$ cat config.mk
export PLATFORM = asap7
export DESIGN_NAME = div_seq_32bit
export DESIGN_NICKNAME = d
export VERILOG_FILES = /design/src/rtl/div_seq_32bit.sv
export SDC_FILE = /design/constraint.sdc
export NUM_CORES = 1
export LEC_CHECK = 0
export BUFFER_PORTS_ARGS = -buffer_cell BUFx2_ASAP7_75t_R
export CORE_MARGIN = 1.2
export CORE_UTILIZATION = 25
export CORNER = BC
export DETAILED_ROUTE_END_ITERATION = 12
export PLACE_DENSITY = 0.42
export SLEW_MARGIN = 20
export SYNTH_ARGS = -nofsm -noshare
export SYNTH_HDL_FRONTEND = slang
export SYNTH_SLANG_ARGS = --single-unit
$ cat constraint.sdc
# times in ps, capacitances in fF
create_clock -name CLK -period 350 [get_ports CLK]
set_input_delay 17.5 -clock CLK [delete_from_list [all_inputs] [get_ports CLK]]
set_output_delay 17.5 -clock CLK [all_outputs]
set_load 0.5 [all_outputs]
$ cat src/rtl/div_seq_32bit.sv
// Sequential 32-bit restoring divider: one quotient bit per cycle, DONE pulse, held Q/R/DZ.
// Define DIV_SIGNED_EN for signed (DIV) operation with a sign-fix state; default build is unsigned (DIVU).

module Comparator_32bit (
  input  logic [31:0] a,
  input  logic [31:0] b,
  output logic        agb,
  output logic        aeb
);
  assign agb = (a > b);
  assign aeb = (a == b);
endmodule

module div_seq_32bit #(
  parameter int DW = 32
) (
  input  logic          CLK,
  input  logic          RST,
  input  logic          START,
  input  logic [DW-1:0] A,
  input  logic [DW-1:0] B,
  output logic          BUSY,
  output logic          DONE,
  output logic [DW-1:0] Q,
  output logic [DW-1:0] R,
  output logic          DZ
);

  if (DW != 32) begin : g_bad_dw
    $error("div_seq_32bit: DW must be 32");
  end

  typedef enum logic [2:0] {
    S_IDLE,
    S_RUN,
`ifdef DIV_SIGNED_EN
    S_SFIX,
`endif
    S_ZERO,
    S_DONE
  } state_t;

  state_t        state, next_state;
  logic [4:0]    cnt;
  logic [DW-1:0] rem, qsh, dvs;
  logic [DW:0]   t;
  logic [DW-1:0] rem_next, qsh_next;
  logic [DW-1:0] a_op, b_op;
  logic          agb, aeb, take;

`ifdef DIV_SIGNED_EN
  logic neg_q, neg_r;
  assign a_op = A[DW-1] ? (~A + 1'b1) : A;
  assign b_op = B[DW-1] ? (~B + 1'b1) : B;
`else
  assign a_op = A;
  assign b_op = B;
`endif

  // Bit 32 of the shifted remainder forces a subtract: T >= 2^32 always exceeds the divisor.
  assign t        = {rem, qsh[DW-1]};
  assign take     = t[DW] | agb | aeb;
  assign rem_next = take ? (t[DW-1:0] - dvs) : t[DW-1:0];
  assign qsh_next = {qsh[DW-2:0], take};

  Comparator_32bit u_cmp (
    .a   (t[DW-1:0]),
    .b   (dvs),
    .agb (agb),
    .aeb (aeb)
  );

  always_ff @(posedge CLK) begin
    if (RST) state <= S_IDLE;
    else     state <= next_state;
  end

  always_comb begin
    next_state = state;
    case (state)
      S_IDLE: if (START) next_state = (B == '0) ? S_ZERO : S_RUN;
      S_RUN:
        if (cnt == 5'd31) begin
`ifdef DIV_SIGNED_EN
          next_state = S_SFIX;
`else
          next_state = S_DONE;
`endif
        end
`ifdef DIV_SIGNED_EN
      S_SFIX: next_state = S_DONE;
`endif
      S_ZERO: next_state = S_DONE;
      S_DONE: next_state = S_IDLE;
      default: next_state = S_IDLE;
    endcase
  end

  always_comb begin
    BUSY = 1'b0;
    DONE = 1'b0;
    case (state)
      S_RUN:  BUSY = 1'b1;
`ifdef DIV_SIGNED_EN
      S_SFIX: BUSY = 1'b1;
`endif
      S_DONE: DONE = 1'b1;
      default: ;
    endcase
  end

  // On a zero divisor qsh keeps the raw dividend so it can be reported as the remainder.
  always_ff @(posedge CLK) begin
    if (RST) begin
      cnt <= '0;
      rem <= '0;
      qsh <= '0;
      dvs <= '0;
      Q   <= '0;
      R   <= '0;
      DZ  <= 1'b0;
`ifdef DIV_SIGNED_EN
      neg_q <= 1'b0;
      neg_r <= 1'b0;
`endif
    end else begin
      case (state)
        S_IDLE:
          if (START) begin
            cnt <= '0;
            rem <= '0;
            dvs <= b_op;
            qsh <= (B == '0) ? A : a_op;
`ifdef DIV_SIGNED_EN
            neg_q <= A[DW-1] ^ B[DW-1];
            neg_r <= A[DW-1];
`endif
          end
        S_RUN: begin
          rem <= rem_next;
          qsh <= qsh_next;
          cnt <= cnt + 5'd1;
`ifndef DIV_SIGNED_EN
          if (cnt == 5'd31) begin
            Q  <= qsh_next;
            R  <= rem_next;
            DZ <= 1'b0;
          end
`endif
        end
`ifdef DIV_SIGNED_EN
        S_SFIX: begin
          Q  <= neg_q ? (~qsh + 1'b1) : qsh;
          R  <= neg_r ? (~rem + 1'b1) : rem;
          DZ <= 1'b0;
        end
`endif
        S_ZERO: begin
          Q  <= '1;
          R  <= qsh;
          DZ <= 1'b1;
        end
        default: ;
      endcase
    end
  end

endmodule
## Word level (Yosys, flattened, before mapping)

Cells that the tools add are included.

- Add/sub/neg operators: 2
- Bitwise logic cells: 2
- Mux-type cells: 19
- $lt $le $gt $ge: 1
- Reduce and logical (&&, ||, !) cells: 8
- Eq/ne operators: 7

Operators with widths:

| cell | count |
|---|---|
| $pmux W32 S2 | 4 |
| $mux W32 | 5 |
| $eq A32 B32 Y1 | 1 |
| $gt A32 B32 Y1 | 1 |
| $logic_not A32 Y1 | 1 |
| $sub A32 B32 Y32 | 1 |
| $pmux W5 S2 | 1 |
| $pmux W3 S3 | 1 |
| $reduce_and A2 Y1 | 4 |
| $eq A3 B2 Y1 const B | 2 |
| $mux W3 | 2 |
| $add A5 B1 Y5 const B | 1 |
| $eq A5 B5 Y1 const B | 1 |
| $mux W5 | 1 |
| $ne A2 B2 Y1 const B | 2 |
| $reduce_bool A2 Y1 | 2 |
| $eq A3 B1 Y1 const B | 1 |
| $logic_not A3 Y1 | 1 |
| $mux W1 | 3 |
| $mux W2 | 1 |
| $or A1 B1 Y1 | 2 |
| $pmux W1 S2 | 1 |

- Output and inout port bits: 67
- Logic and storage cells: 47
- Register bits: 169
- Input bits: 67

## Longest topological paths before layout

Gate-level depths: netlist of the first run.

- Depth after elaboration: 6
- Depth in mapped cells: 14
- Mapped depth without buffers: 12

## Modules after synthesis

From an unflattened synthesis of the first run, not the netlist that was laid out.

- Cell total of the unflattened synthesis: 1377
- Area, all modules: 170.965 µm²

By module, submodules not included:

| module | area each (µm²) | cells each | seq. area each (µm²) | times used |
|---|---|---|---|---|
| div_seq_32bit | 159.112 | 1259 | 48.989 | 1 |
| Comparator_32bit | 11.854 | 118 | 0.000 | 1 |

## Least setup slack after synthesis of the first run

No wires, ideal clock.

- Kind: flip-flop to flip-flop
- From: reg dvs[0]
- To: reg R[31]
- Period minus slack after synthesis: 315.1 ps
- Setup slack: 34.9 ps
- Arrival time: 300.7 ps
- Stages on the path, launching flop included: 14
- Buffers on the path: 1
- Setup time: 14.4 ps
- Required time: 335.6 ps
- Path through: DFFHQNx1 INVx1 AND2x2 FAx1 AO21x1 AO211x2 NAND2x1 OAI21x1 AOI21x1 AO21x2 BUFx6f AO221x1 OR4x1 OAI21x1

- Word-level cells in the longest chain between the ends: 6
- Elaborated cells between the ends (all ways): 8
- Those cells by class: add/sub: 1; order compare: 1; eq/ne: 1; mux: 3; bitwise: 2

Ends and longest elaborated chain:

| element | RTL line | RTL |
|---|---|---|
| from (decl) | 45 | `logic [DW-1:0] rem, qsh, dvs;` |
| from (signal assigned) | 132 | `dvs <= b_op;` |
| $gt A32 B32 Y1 | 10 | `assign agb = (a > b);` |
| $or A1 B1 Y1 (2 in a row) | 62 | `assign take = t[DW] \| agb \| aeb;` |
| $mux W32 * | 63 | `assign rem_next = take ? (t[DW-1:0] - dvs) : t[DW-1:0];` |
| $mux W32 * | 144 | `if (cnt == 5'd31) begin` |
| $pmux W32 S2 * | 127 | `case (state)` |
| to (signal assigned) | 146 | `R <= rem_next;` |
| to (signal assigned) | 160 | `R <= qsh;` |
| to (decl) | 25 | `output logic [DW-1:0] R,` |

Mark *: on every way between the ends. The rest lies on a longest branch, timed or not. The select of a mux whose other input is x is not followed.
A chain may end at the register's enable or synchronous reset.

## Final worst setup path of the first run

- From: reg dvs[0]
- To: reg R[24]

The elaborated chain is that of the path after synthesis.

==> results of run 1 <==
## placed cells by master (no fill, tap or decap), types with 7 or more instances in the layout
master and instances:
AND4x1 14, INVx1 133, OAI22x1 23, XNOR2x2 56, OA211x2 106, DFFHQNx1 168, AO221x1 36, OA21x2 33
OAI21x1 34, AOI211x1 40, NAND3x1 10, BUFx16f 16, AO32x1 19, AND2x2 89, NAND2x1 95, BUFx2 298
OR3x1 37, OR2x2 23, AO21x1 93, XNOR2x1 8, AND3x1 29, OR4x1 10, BUFx3 37, MAJx2 7
NOR2x1 14, AOI21x1 41
## synthesized netlist by cell type (2+ instances only)
master	n	share of area, %
AND2x2	89	4.8
AND2x4	3	0.27
AND3x1	29	1.6
AND4x1	14	0.89
AND5x1	5	0.36
AO211x2	3	0.44
AO21x1	93	5.1
AO221x1	36	3.3
AO22x1	6	0.49
AO32x1	19	1.4
AOI211x1	40	4.4
AOI21x1	41	3.0
BUFx2	82	3.7
BUFx3	2	0.11
BUFx6f	7	0.64
DFFHQNx1	168	30
INVx1	133	3.6
INVx2	2	0.073
MAJx2	7	0.57
NAND2x1	97	5.3
NAND3x1	10	1.0
NOR2x1	14	0.76
NOR3x1	4	0.40
OA211x2	106	7.7
OA21x2	33	2.1
OA22x2	5	0.45
OA31x2	2	0.27
OAI21x1	34	2.5
OAI22x1	23	2.1
OR2x2	23	1.3
OR3x1	37	2.0
OR4x1	10	0.64
OR5x1	6	0.44
XNOR2x1	8	0.87
XNOR2x2	56	5.6
XOR2x2	4	0.40
## worst reg2reg max path, stage by stage (launching register included)
cell      delay [ps]
DFFHQNx1          39
INVx1             11
AND2x2            19
FAx1              23
AO21x1            20
AO211x2           26
NAND2x1           11
OAI21x1           24
AO21x1            22
OA21x2            32
BUFx6f            24
AND2x2            17
XNOR2x2           27
AOI211x1          11
## per-stage QoR
step           util, %  instance area (sq um)  power (uW)
6_report          30.6                    194        2160
5_1_grt           30.6                    194        2220
4_1_cts           30.6                    194        2180
3_5_place_dp      27.4                    174        1180
3_3_place_gp      27.4                    174        1180
2_1_floorplan        -                    161        1110
## layer usage
layer | track usage, % | routed length (um) | vias to the layer above | part of all wire, %
M1 | - | - | 5013 | -
M2 | 18.7 | 2190 | 7475 | 44
M3 | 15.4 | 2390 | 564 | 48
M4 | 1.59 | 255 | 102 | 5.1
M5 | 1.94 | 123 | 2 | 2.5
M6 | 0 | 0 | 0 | 0
M7 | 0 | 0 | - | 0
## cell type report
cell class | count | area [sq um] | area share, %
clock buffer | 22 | 6.77 | 3.48
clock inverter | 10 | 1.55 | 0.796
inverter | 135 | 5.93 | 3.06
multi-input combinational | 867 | 98.6 | 50.8
sequential | 168 | 49.0 | 25.2
tap | 233 | 6.79 | 3.50
timing repair buffer | 339 | 25.5 | 13.2
## sequential cells by signal (all words and copies together), names as in the netlist
name	flops
R	32
dvs	32
qsh	32
state	2
DZ	1
Q	32
cnt	5
rem	32
## power by group through the flow
stage / registers (uW) / clock network, uW / logic [uW]
after global placement: 817 / 0 / 365
after global routing: 797 / 997 / 427
final: 794 / 958 / 409
after CTS: 795 / 971 / 409
after floorplan: 802 / 0 / 312
after detailed placement: 817 / 0 / 364
## what timing repair did
action | in CTS | in global routing
endpoints found under the setup margin | 0 | 0
hold buffers | 165 | 0
endpoints found under the hold margin | 65 | 0
## worst paths after layout
kind              slack (ps)  cells after the start       to    from
setup / recovery          26                     13    R[24]  dvs[0]
setup reg to reg          26                     13    R[24]  dvs[0]
hold reg to reg           35                      1    R[15]   R[15]
hold / removal             6                      5  qsh[31]   A[31]
## kinds of logic after synthesis
| logic type | count (synthesis) |
|---|---|
| adders and majority gates | 8 |
| and+or+nand+nor | 344 |
| AOI/OAI and AO/OA | 447 |
| DFF | 168 |
| buffers and inverters | 227 |
| xor gates and xnor gates | 68 |
==> flow_summary.json, run 1 <==
{
  "critPathBufInv": 2,
  "switchingPower_uw": 613,
  "postCtsSetupBuffers": 0,
  "power_switching_share_pct": 28.4,
  "layout.cells.non_filler": 1774,
  "path_clk_slew_ps": 12,
  "die_h_um": 27.8,
  "synth-simple-area-share_pct": 20.1,
  "sequentialPowerShare_pct": 36.7,
  "status": "finished, final reports clean",
  "fmax_mhz": 3090,
  "dp_slack_ps": 31.1,
  "hold_path_class": "in -> reg",
  "clkPwrFrac_pct": 44.3,
  "drive_gt1_share_pct": 46.3,
  "holdWs_ps": 5.66,
  "power_density_mw_per_mm2": 11100,
  "slew_violations": 0,
  "syn_nets": 1330,
  "clockBufferDepth": 2,
  "dp_cells": 1577,
  "nFillCells": 3090,
  "final.setup.worst_slack_ps": 26.1,
  "grt_max_degree": 62,
  "critPathSlowestCell": "DFFHQNx1",
  "synth-compound-area-share_pct": 33.6,
  "die_w_um": 27.8,
  "routed_wl_um": 4960,
  "period_minus_slack_ps": 324,
  "vdd_ir_drop_max_uv": 3780,
  "clk_latency_ps": 66,
  "worst_pin_slew_ps": 171,
  "synth_comb_area_leader": "compound AO/OA/AOI/OAI gates",
  "track_usage_pct": 7.72,
  "dpl.hpwl_um": 3690,
  "postRouteAntennaNets": 0,
  "wl_per_cell_um": 2.79,
  "startpoint_type": "flip-flop",
  "skew_ps": 9.61,
  "required_ps": 396,
  "finalSetupTns_ps": 0,
  "worstPathCellList": "INVx1 -> AND2x2 -> FAx1 -> AO21x1 -> AO211x2 -> NAND2x1 -> OAI21x1 -> AO21x1 -> OA21x2 -> BUFx6f -> AND2x2 -> XNOR2x2 -> AOI211x1",
  "cts_made_buffers": 17,
  "crit_fanout": 10,
  "cts.htree.levels": 4,
  "arrival_ps": 370,
  "synthXorXnorAreaFrac_pct": 6.86,
  "cts_sinks": 168,
  "syn_inst": 1262,
  "leakagePower_uw": 0.131,
  "vias": 13200,
  "maxSlewHeadroom_pct": 46.6,
  "cpPeakStageDelay_ps": 39,
  "avgSynthCellArea_sq_um": 0.127,
  "ys.flop_type": "DFFHQNx1",
  "start_util_pct": 25.3,
  "path_class": "reg -> reg",
  "vias_per_cell": 7.42,
  "dieArea_sq_um": 770,
  "core_area_sq_um": 635,
  "grt_overflow": 0,
  "synth_warnings": 1,
  "grt_pass1_wl_um": 7230,
  "endpoint_kind": "flip-flop",
  "antenna_cells": 0,
  "crit_family": "compound AO/OA/AOI/OAI gates",
  "ys_seq_elements": 168,
  "cts_resized": 0,
  "rsz0062_at_grt": "false",
  "tritoncts": "built",
  "internal-power_uw": 1550,
  "drc": 0,
  "comb_power_share_pct": 18.9,
  "async_flop_share_pct": 0,
  "area_delta_synth_final_pct": 20.8,
  "portBuffers": 133,
  "synth-adder-area-share_pct": 0.699,
  "cts_root_buf": "BUFx8",
  "syn_area_sq_um": 161,
  "yosysUniqueCellTypes": 47,
  "rows": 93,
  "seq_area_frac_synth_pct": 30.5,
  "place_congestion": 0.569,
  "finalHoldViolations": 0,
  "layout.nets": 1596,
  "drv_cap": 0,
  "setup_viol": 0,
  "drtIter0Drc": 241,
  "period_share_pct": 92.5,
  "dr.pass1.iters": 4,
  "ios": 134,
  "first_global_vias": 12000
}
Power figures use the tool's default switching activity.
==> inputs of run 2 (changes only) <==
--- a/config.mk
+++ b/config.mk
@@ -10,6 +10,7 @@
 export CORE_UTILIZATION = 25
 export CORNER = BC
 export DETAILED_ROUTE_END_ITERATION = 12
+export MAX_ROUTING_LAYER = M5
 export PLACE_DENSITY = 0.42
 export SLEW_MARGIN = 20
 export SYNTH_ARGS = -nofsm -noshare
==> run 2 against run 1 <==
  * Power shrank 2.6%
  * Die area stayed put
  * Sequential power is essentially flat
  * Largest cell class unchanged
  * Largest power group unchanged
==> flow_summary.json, run 2 (synthesis gave the netlist of run 1 again) <==
{
  "status": "finished, final reports clean",
  "finalHoldViolations": 0,
  "start_util_pct": 25.3,
  "path_class": "reg -> reg",
  "placed_area_sq_um": 174,
  "maxSlewHeadroom_pct": 38.0,
  "period_share_pct": 93.1,
  "wl_per_cell_um": 2.80,
  "skew_ps": 11.5,
  "multi_input_area_sq_um": 98.6,
  "layout_commonest_cell": "BUFx2",
  "leakagePower_uw": 0.131,
  "cts_resized": 0,
  "endpoint_kind": "flip-flop",
  "drv_cap": 0,
  "dp_slack_ps": 30.5,
  "first_global_vias": 12000,
  "track_usage_pct": 10.1,
  "startpoint_type": "flip-flop",
  "worst_pin_slew_ps": 199,
  "dieArea_sq_um": 770,
  "ios": 134,
  "drtIter0Drc": 326,
  "power_density_mw_per_mm2": 10900,
  "dr_wl_m3_um": 2410,
  "final_cell_mix": "BUFx2 (295), DFFHQNx1 (168), INVx1 (133)",
  "holdWs_ps": 2.00,
  "crit_start": "dvs[0]",
  "slew_violations": 0,
  "tritoncts": "built",
  "grt_pass1_wl_um": 7260,
  "drc": 0,
  "rrSetupSlack_ps": 24,
  "hold_path_class": "in -> reg",
  "cts_root_buf": "BUFx8",
  "dpl.hpwl_um": 3690,
  "arrival_ps": 373,
  "m4_length_um": 253,
  "dr.pass1.iters": 5,
  "core_area_sq_um": 635,
  "cts_made_buffers": 17,
  "vias_per_cell": 7.37,
  "clockBufferDepth": 2,
  "crit_end": "R[24]",
  "setup_viol": 0,
  "vias": 13000,
  "drive_gt1_share_pct": 46.2,
  "period_minus_slack_ps": 326,
  "required_ps": 397,
  "r2r-end": "R[24]",
  "final_area_sq_um": 194,
  "crit_fanout": 10,
  "grt_overflow": 0,
  "rows": 93,
  "final.setup.worst_slack_ps": 24.2,
  "cts.htree.levels": 4,
  "layout.nets": 1593,
  "antenna_cells": 0,
  "postRouteAntennaNets": 0,
  "cts_sinks": 168,
  "fmax_mhz": 3070,
  "seqCellArea_sq_um": 49.0,
  "portBuffers": 133,
  "clk_latency_ps": 67,
  "routed_wl_um": 4960,
  "postCtsSetupBuffers": 0,
  "rsz0062_at_grt": "false",
  "vdd_ir_drop_max_uv": 3770,
  "place_congestion": 0.637,
  "fin_util_pct": 30.5,
  "finalSetupTns_ps": 0,
  "hold_start": "RST",
  "r2r.worst_path.cells": 13,
  "holdBufCountCts": 159,
  "path_clk_slew_ps": 14,
  "die_w_um": 27.8,
  "grt_max_degree": 62,
  "nFillCells": 3104,
  "area_delta_synth_final_pct": 20.5,
  "detail_route.wirelength.m2_um": 2150,
  "die_h_um": 27.8,
  "regToRegStartpoint": "dvs[0]"
}
==> run 2: cell types whose count changed in the layout (fill, tap and decap cells not counted), sizes merged <==
cell / previous run / this run
CKINVDC: 2 / 3
INV: 143 / 146
BUF: 361 / 354
==> run 2: area by class of cell <==
class / instances / share of cell area [%]
timing repair buffer: 336 / 13.1
inverter: 135 / 3.07
tap: 233 / 3.51
sequential: 168 / 25.3
clock inverter: 14 / 1.13
clock buffer: 18 / 2.97
multi-input combinational: 867 / 50.9
==> run 2: metrics by stage <==
stage	total power (uW)	instances
CTS	2120	1768
global route	2170	1771
detailed placement	1180	1577
floorplan	1110	1262
finish	2110	1771
global placement	1180	1577
==> run 2: per-layer routing <==
layer  GRT usage, %  part of all wire [%]  vias to the layer above
M1                -                     -                     5006
M2             18.5                    43                     7357
M3             15.5                    49                      574
M4             1.57                   5.1                      108
M5             2.15                   3.0                        0
M6                -                     0                        0
M7                -                     0                        -
==> run 2: critical path, stage by stage (launching register included) <==
cell	delay (ps)
DFFHQNx1	39
INVx1	11
AND2x2	19
FAx1	24
AO21x1	20
AO211x2	26
NAND2x1	11
OAI21x1	25
AO21x1	20
OA21x2	31
BUFx6f	22
AND2x2	16
XNOR2x2	27
AOI211x1	11
==> run 2: worst min path at each step <==
stage,to,slack (ps),cells past startpoint
4_1_cts,dvs[0],0.3,4
6_report,R[13],2,4
2_1_floorplan,dvs[0],29,1
3_5_place_dp,R[15],35,1
5_1_grt,R[14],1,4
3_3_place_gp,R[15],35,1
==> run 2: where the power goes <==
group | internal (uW) | switching [uW] | leakage (uW) | total, uW
Combinational | 207 | 201 | 0.0960 | 408
Clock | 514 | 391 | 0.00714 | 904
Sequential | 756 | 37.6 | 0.0274 | 794
==> inputs of run 3 (changes only) <==
--- a/config.mk
+++ b/config.mk
@@ -6,7 +6,7 @@
 export NUM_CORES = 1
 export LEC_CHECK = 0
 export BUFFER_PORTS_ARGS = -buffer_cell BUFx2_ASAP7_75t_R
-export CORE_MARGIN = 1.2
+export CORE_MARGIN = 1
 export CORE_UTILIZATION = 25
 export CORNER = BC
 export DETAILED_ROUTE_END_ITERATION = 12
==> run 3 against run 2 <==
  * Worst setup slack about the same
  * Power increased by 0.72%
  * Cell count increased by 0.17%
  * Sequential power barely moved
  * Sequential cell count unchanged
  * Wire length fell by 0.73%
  * Largest power group unchanged
==> flow_summary.json, run 3 (synthesis gave the netlist of run 1 again) <==
{
  "finalSetupTns_ps": 0,
  "wl_per_cell_um": 2.78,
  "hold_path_class": "in -> reg",
  "drc": 0,
  "path_class": "reg -> reg",
  "portBuffers": 133,
  "critPathMostFrequentCell": "AND2x2",
  "antenna_cells": 0,
  "cts_made_buffers": 17,
  "tritoncts": "built",
  "worst_pin_slew_ps": 189,
  "crit_fanout": 16,
  "area_delta_synth_final_pct": 20.9,
  "final_cell_mix": "BUFx2 (295), DFFHQNx1 (168), INVx1 (133)",
  "fin_util_pct": 30.6,
  "drtIter0Drc": 266,
  "die_h_um": 27.4,
  "layout.nets": 1596,
  "cts_root_buf": "BUFx8",
  "drv_cap": 0,
  "grt_pass1_wl_um": 7120,
  "dpl.hpwl_um": 3690,
  "core_area_sq_um": 636,
  "detail_route.wirelength.m2_um": 2150,
  "clockBufferDepth": 2,
  "rsz0062_at_grt": "false",
  "holdBufCountCts": 161,
  "rows": 93,
  "track_usage_pct": 10.3,
  "leakagePower_uw": 0.131,
  "postCtsSetupBuffers": 0,
  "cts_resized": 0,
  "cpPeakStageDelay_ps": 52,
  "drive_gt1_share_pct": 46.3,
  "ios": 134,
  "path_clk_slew_ps": 12,
  "vias_per_cell": 7.33,
  "dieArea_sq_um": 748,
  "power_density_mw_per_mm2": 10900,
  "setup_viol": 0,
  "m4_length_um": 236,
  "routed_wl_um": 4930,
  "start_util_pct": 25.3,
  "vdd_ir_drop_max_uv": 4230,
  "vias": 13000,
  "skew_ps": 12.2,
  "period_share_pct": 93.1,
  "layout_commonest_cell": "BUFx2",
  "grt_overflow": 0,
  "worstPathCellList": "XNOR2x2 -> AND2x2 -> AND3x1 -> AND2x2 -> AND4x2 -> NOR3x2 -> AO21x2 -> OR5x1 -> OA211x2 -> AO21x1",
  "endpoint_kind": "flip-flop",
  "critPathSlowestCell": "DFFHQNx1",
  "fmax_mhz": 3070,
  "clk_latency_ps": 69,
  "place_congestion": 0.640,
  "finalHoldViolations": 0,
  "arrival_ps": 386,
  "grt_max_degree": 62,
  "status": "finished, final reports clean",
  "first_global_vias": 12000,
  "required_ps": 411,
  "period_minus_slack_ps": 326,
  "dr_wl_m3_um": 2390,
  "cts.htree.levels": 4,
  "die_w_um": 27.4,
  "cts_sinks": 168,
  "postRouteAntennaNets": 0,
  "startpoint_type": "flip-flop",
  "slew_violations": 0,
  "dr.pass1.iters": 6,
  "maxSlewHeadroom_pct": 41.0
}
[run 3: cell types whose count changed in the layout (fill, tap and decap cells not counted), sizes merged]
cell,delta
INV,-5
CKINVDC,+2
BUF,+6
[run 3: power by group]
group	internal [uW]	total, uW	leakage, uW	switching [uW]
Clock	547	918	0.00728	371
Combinational	208	412	0.0962	204
Sequential	757	791	0.0274	34.6
[run 3: per-stage QoR]
| step | area (sq um) | setup WS, ps | cells | total power, uW | hold slack [ps] |
|---|---|---|---|---|---|
| after global routing | 194 | 15.9 | 1774 | 2180 | 2.60 |
| after detailed placement | 174 | 31.7 | 1581 | 1180 | 35.1 |
| final | 194 | 24.2 | 1774 | 2120 | 6.43 |
| after global placement | 174 | 33.8 | 1581 | 1180 | 35.0 |
| after CTS | 194 | 29.2 | 1774 | 2130 | 0.543 |
| after floorplan | 161 | 34.9 | 1262 | 1110 | 28.6 |
[run 3: final timing paths]
check	start	end	slack [ps]	cells past startpoint
worst max register to register	dvs[23]	R[22]	24	10
worst min register to register	R[15]	R[15]	35	1
worst max-delay path	dvs[23]	R[22]	24	10
worst min-delay path	B[20]	dvs[20]	6	5
[run 3: routing by layer]
metal / GRT usage, % / up-vias / share of wire, %
M1: - / 5013 / -
M2: 18.8 / 7336 / 44
M3: 15.9 / 541 / 48
M7: - / - / 0
M4: 1.53 / 120 / 4.8
M5: 2.38 / 0 / 3.0
M6: - / 0 / 0
[run 3: cell type report]
cell class,count,area [sq um]
Sequential cell,168,49.0
Tap cell,233,6.79
Fill cell,3145,442
Clock inverter,11,2.22
Clock buffer,21,6.28
Inverter,135,5.93
Multi-Input combinational cell,867,98.6
Timing Repair Buffer,339,25.5
[run 3: worst max-delay path: cells and delay by family (launching register included)]
kind,cells,cell delay (ps)
simple gates,6,148
xor+xnor,1,28
flops,1,52
compound gates,3,82
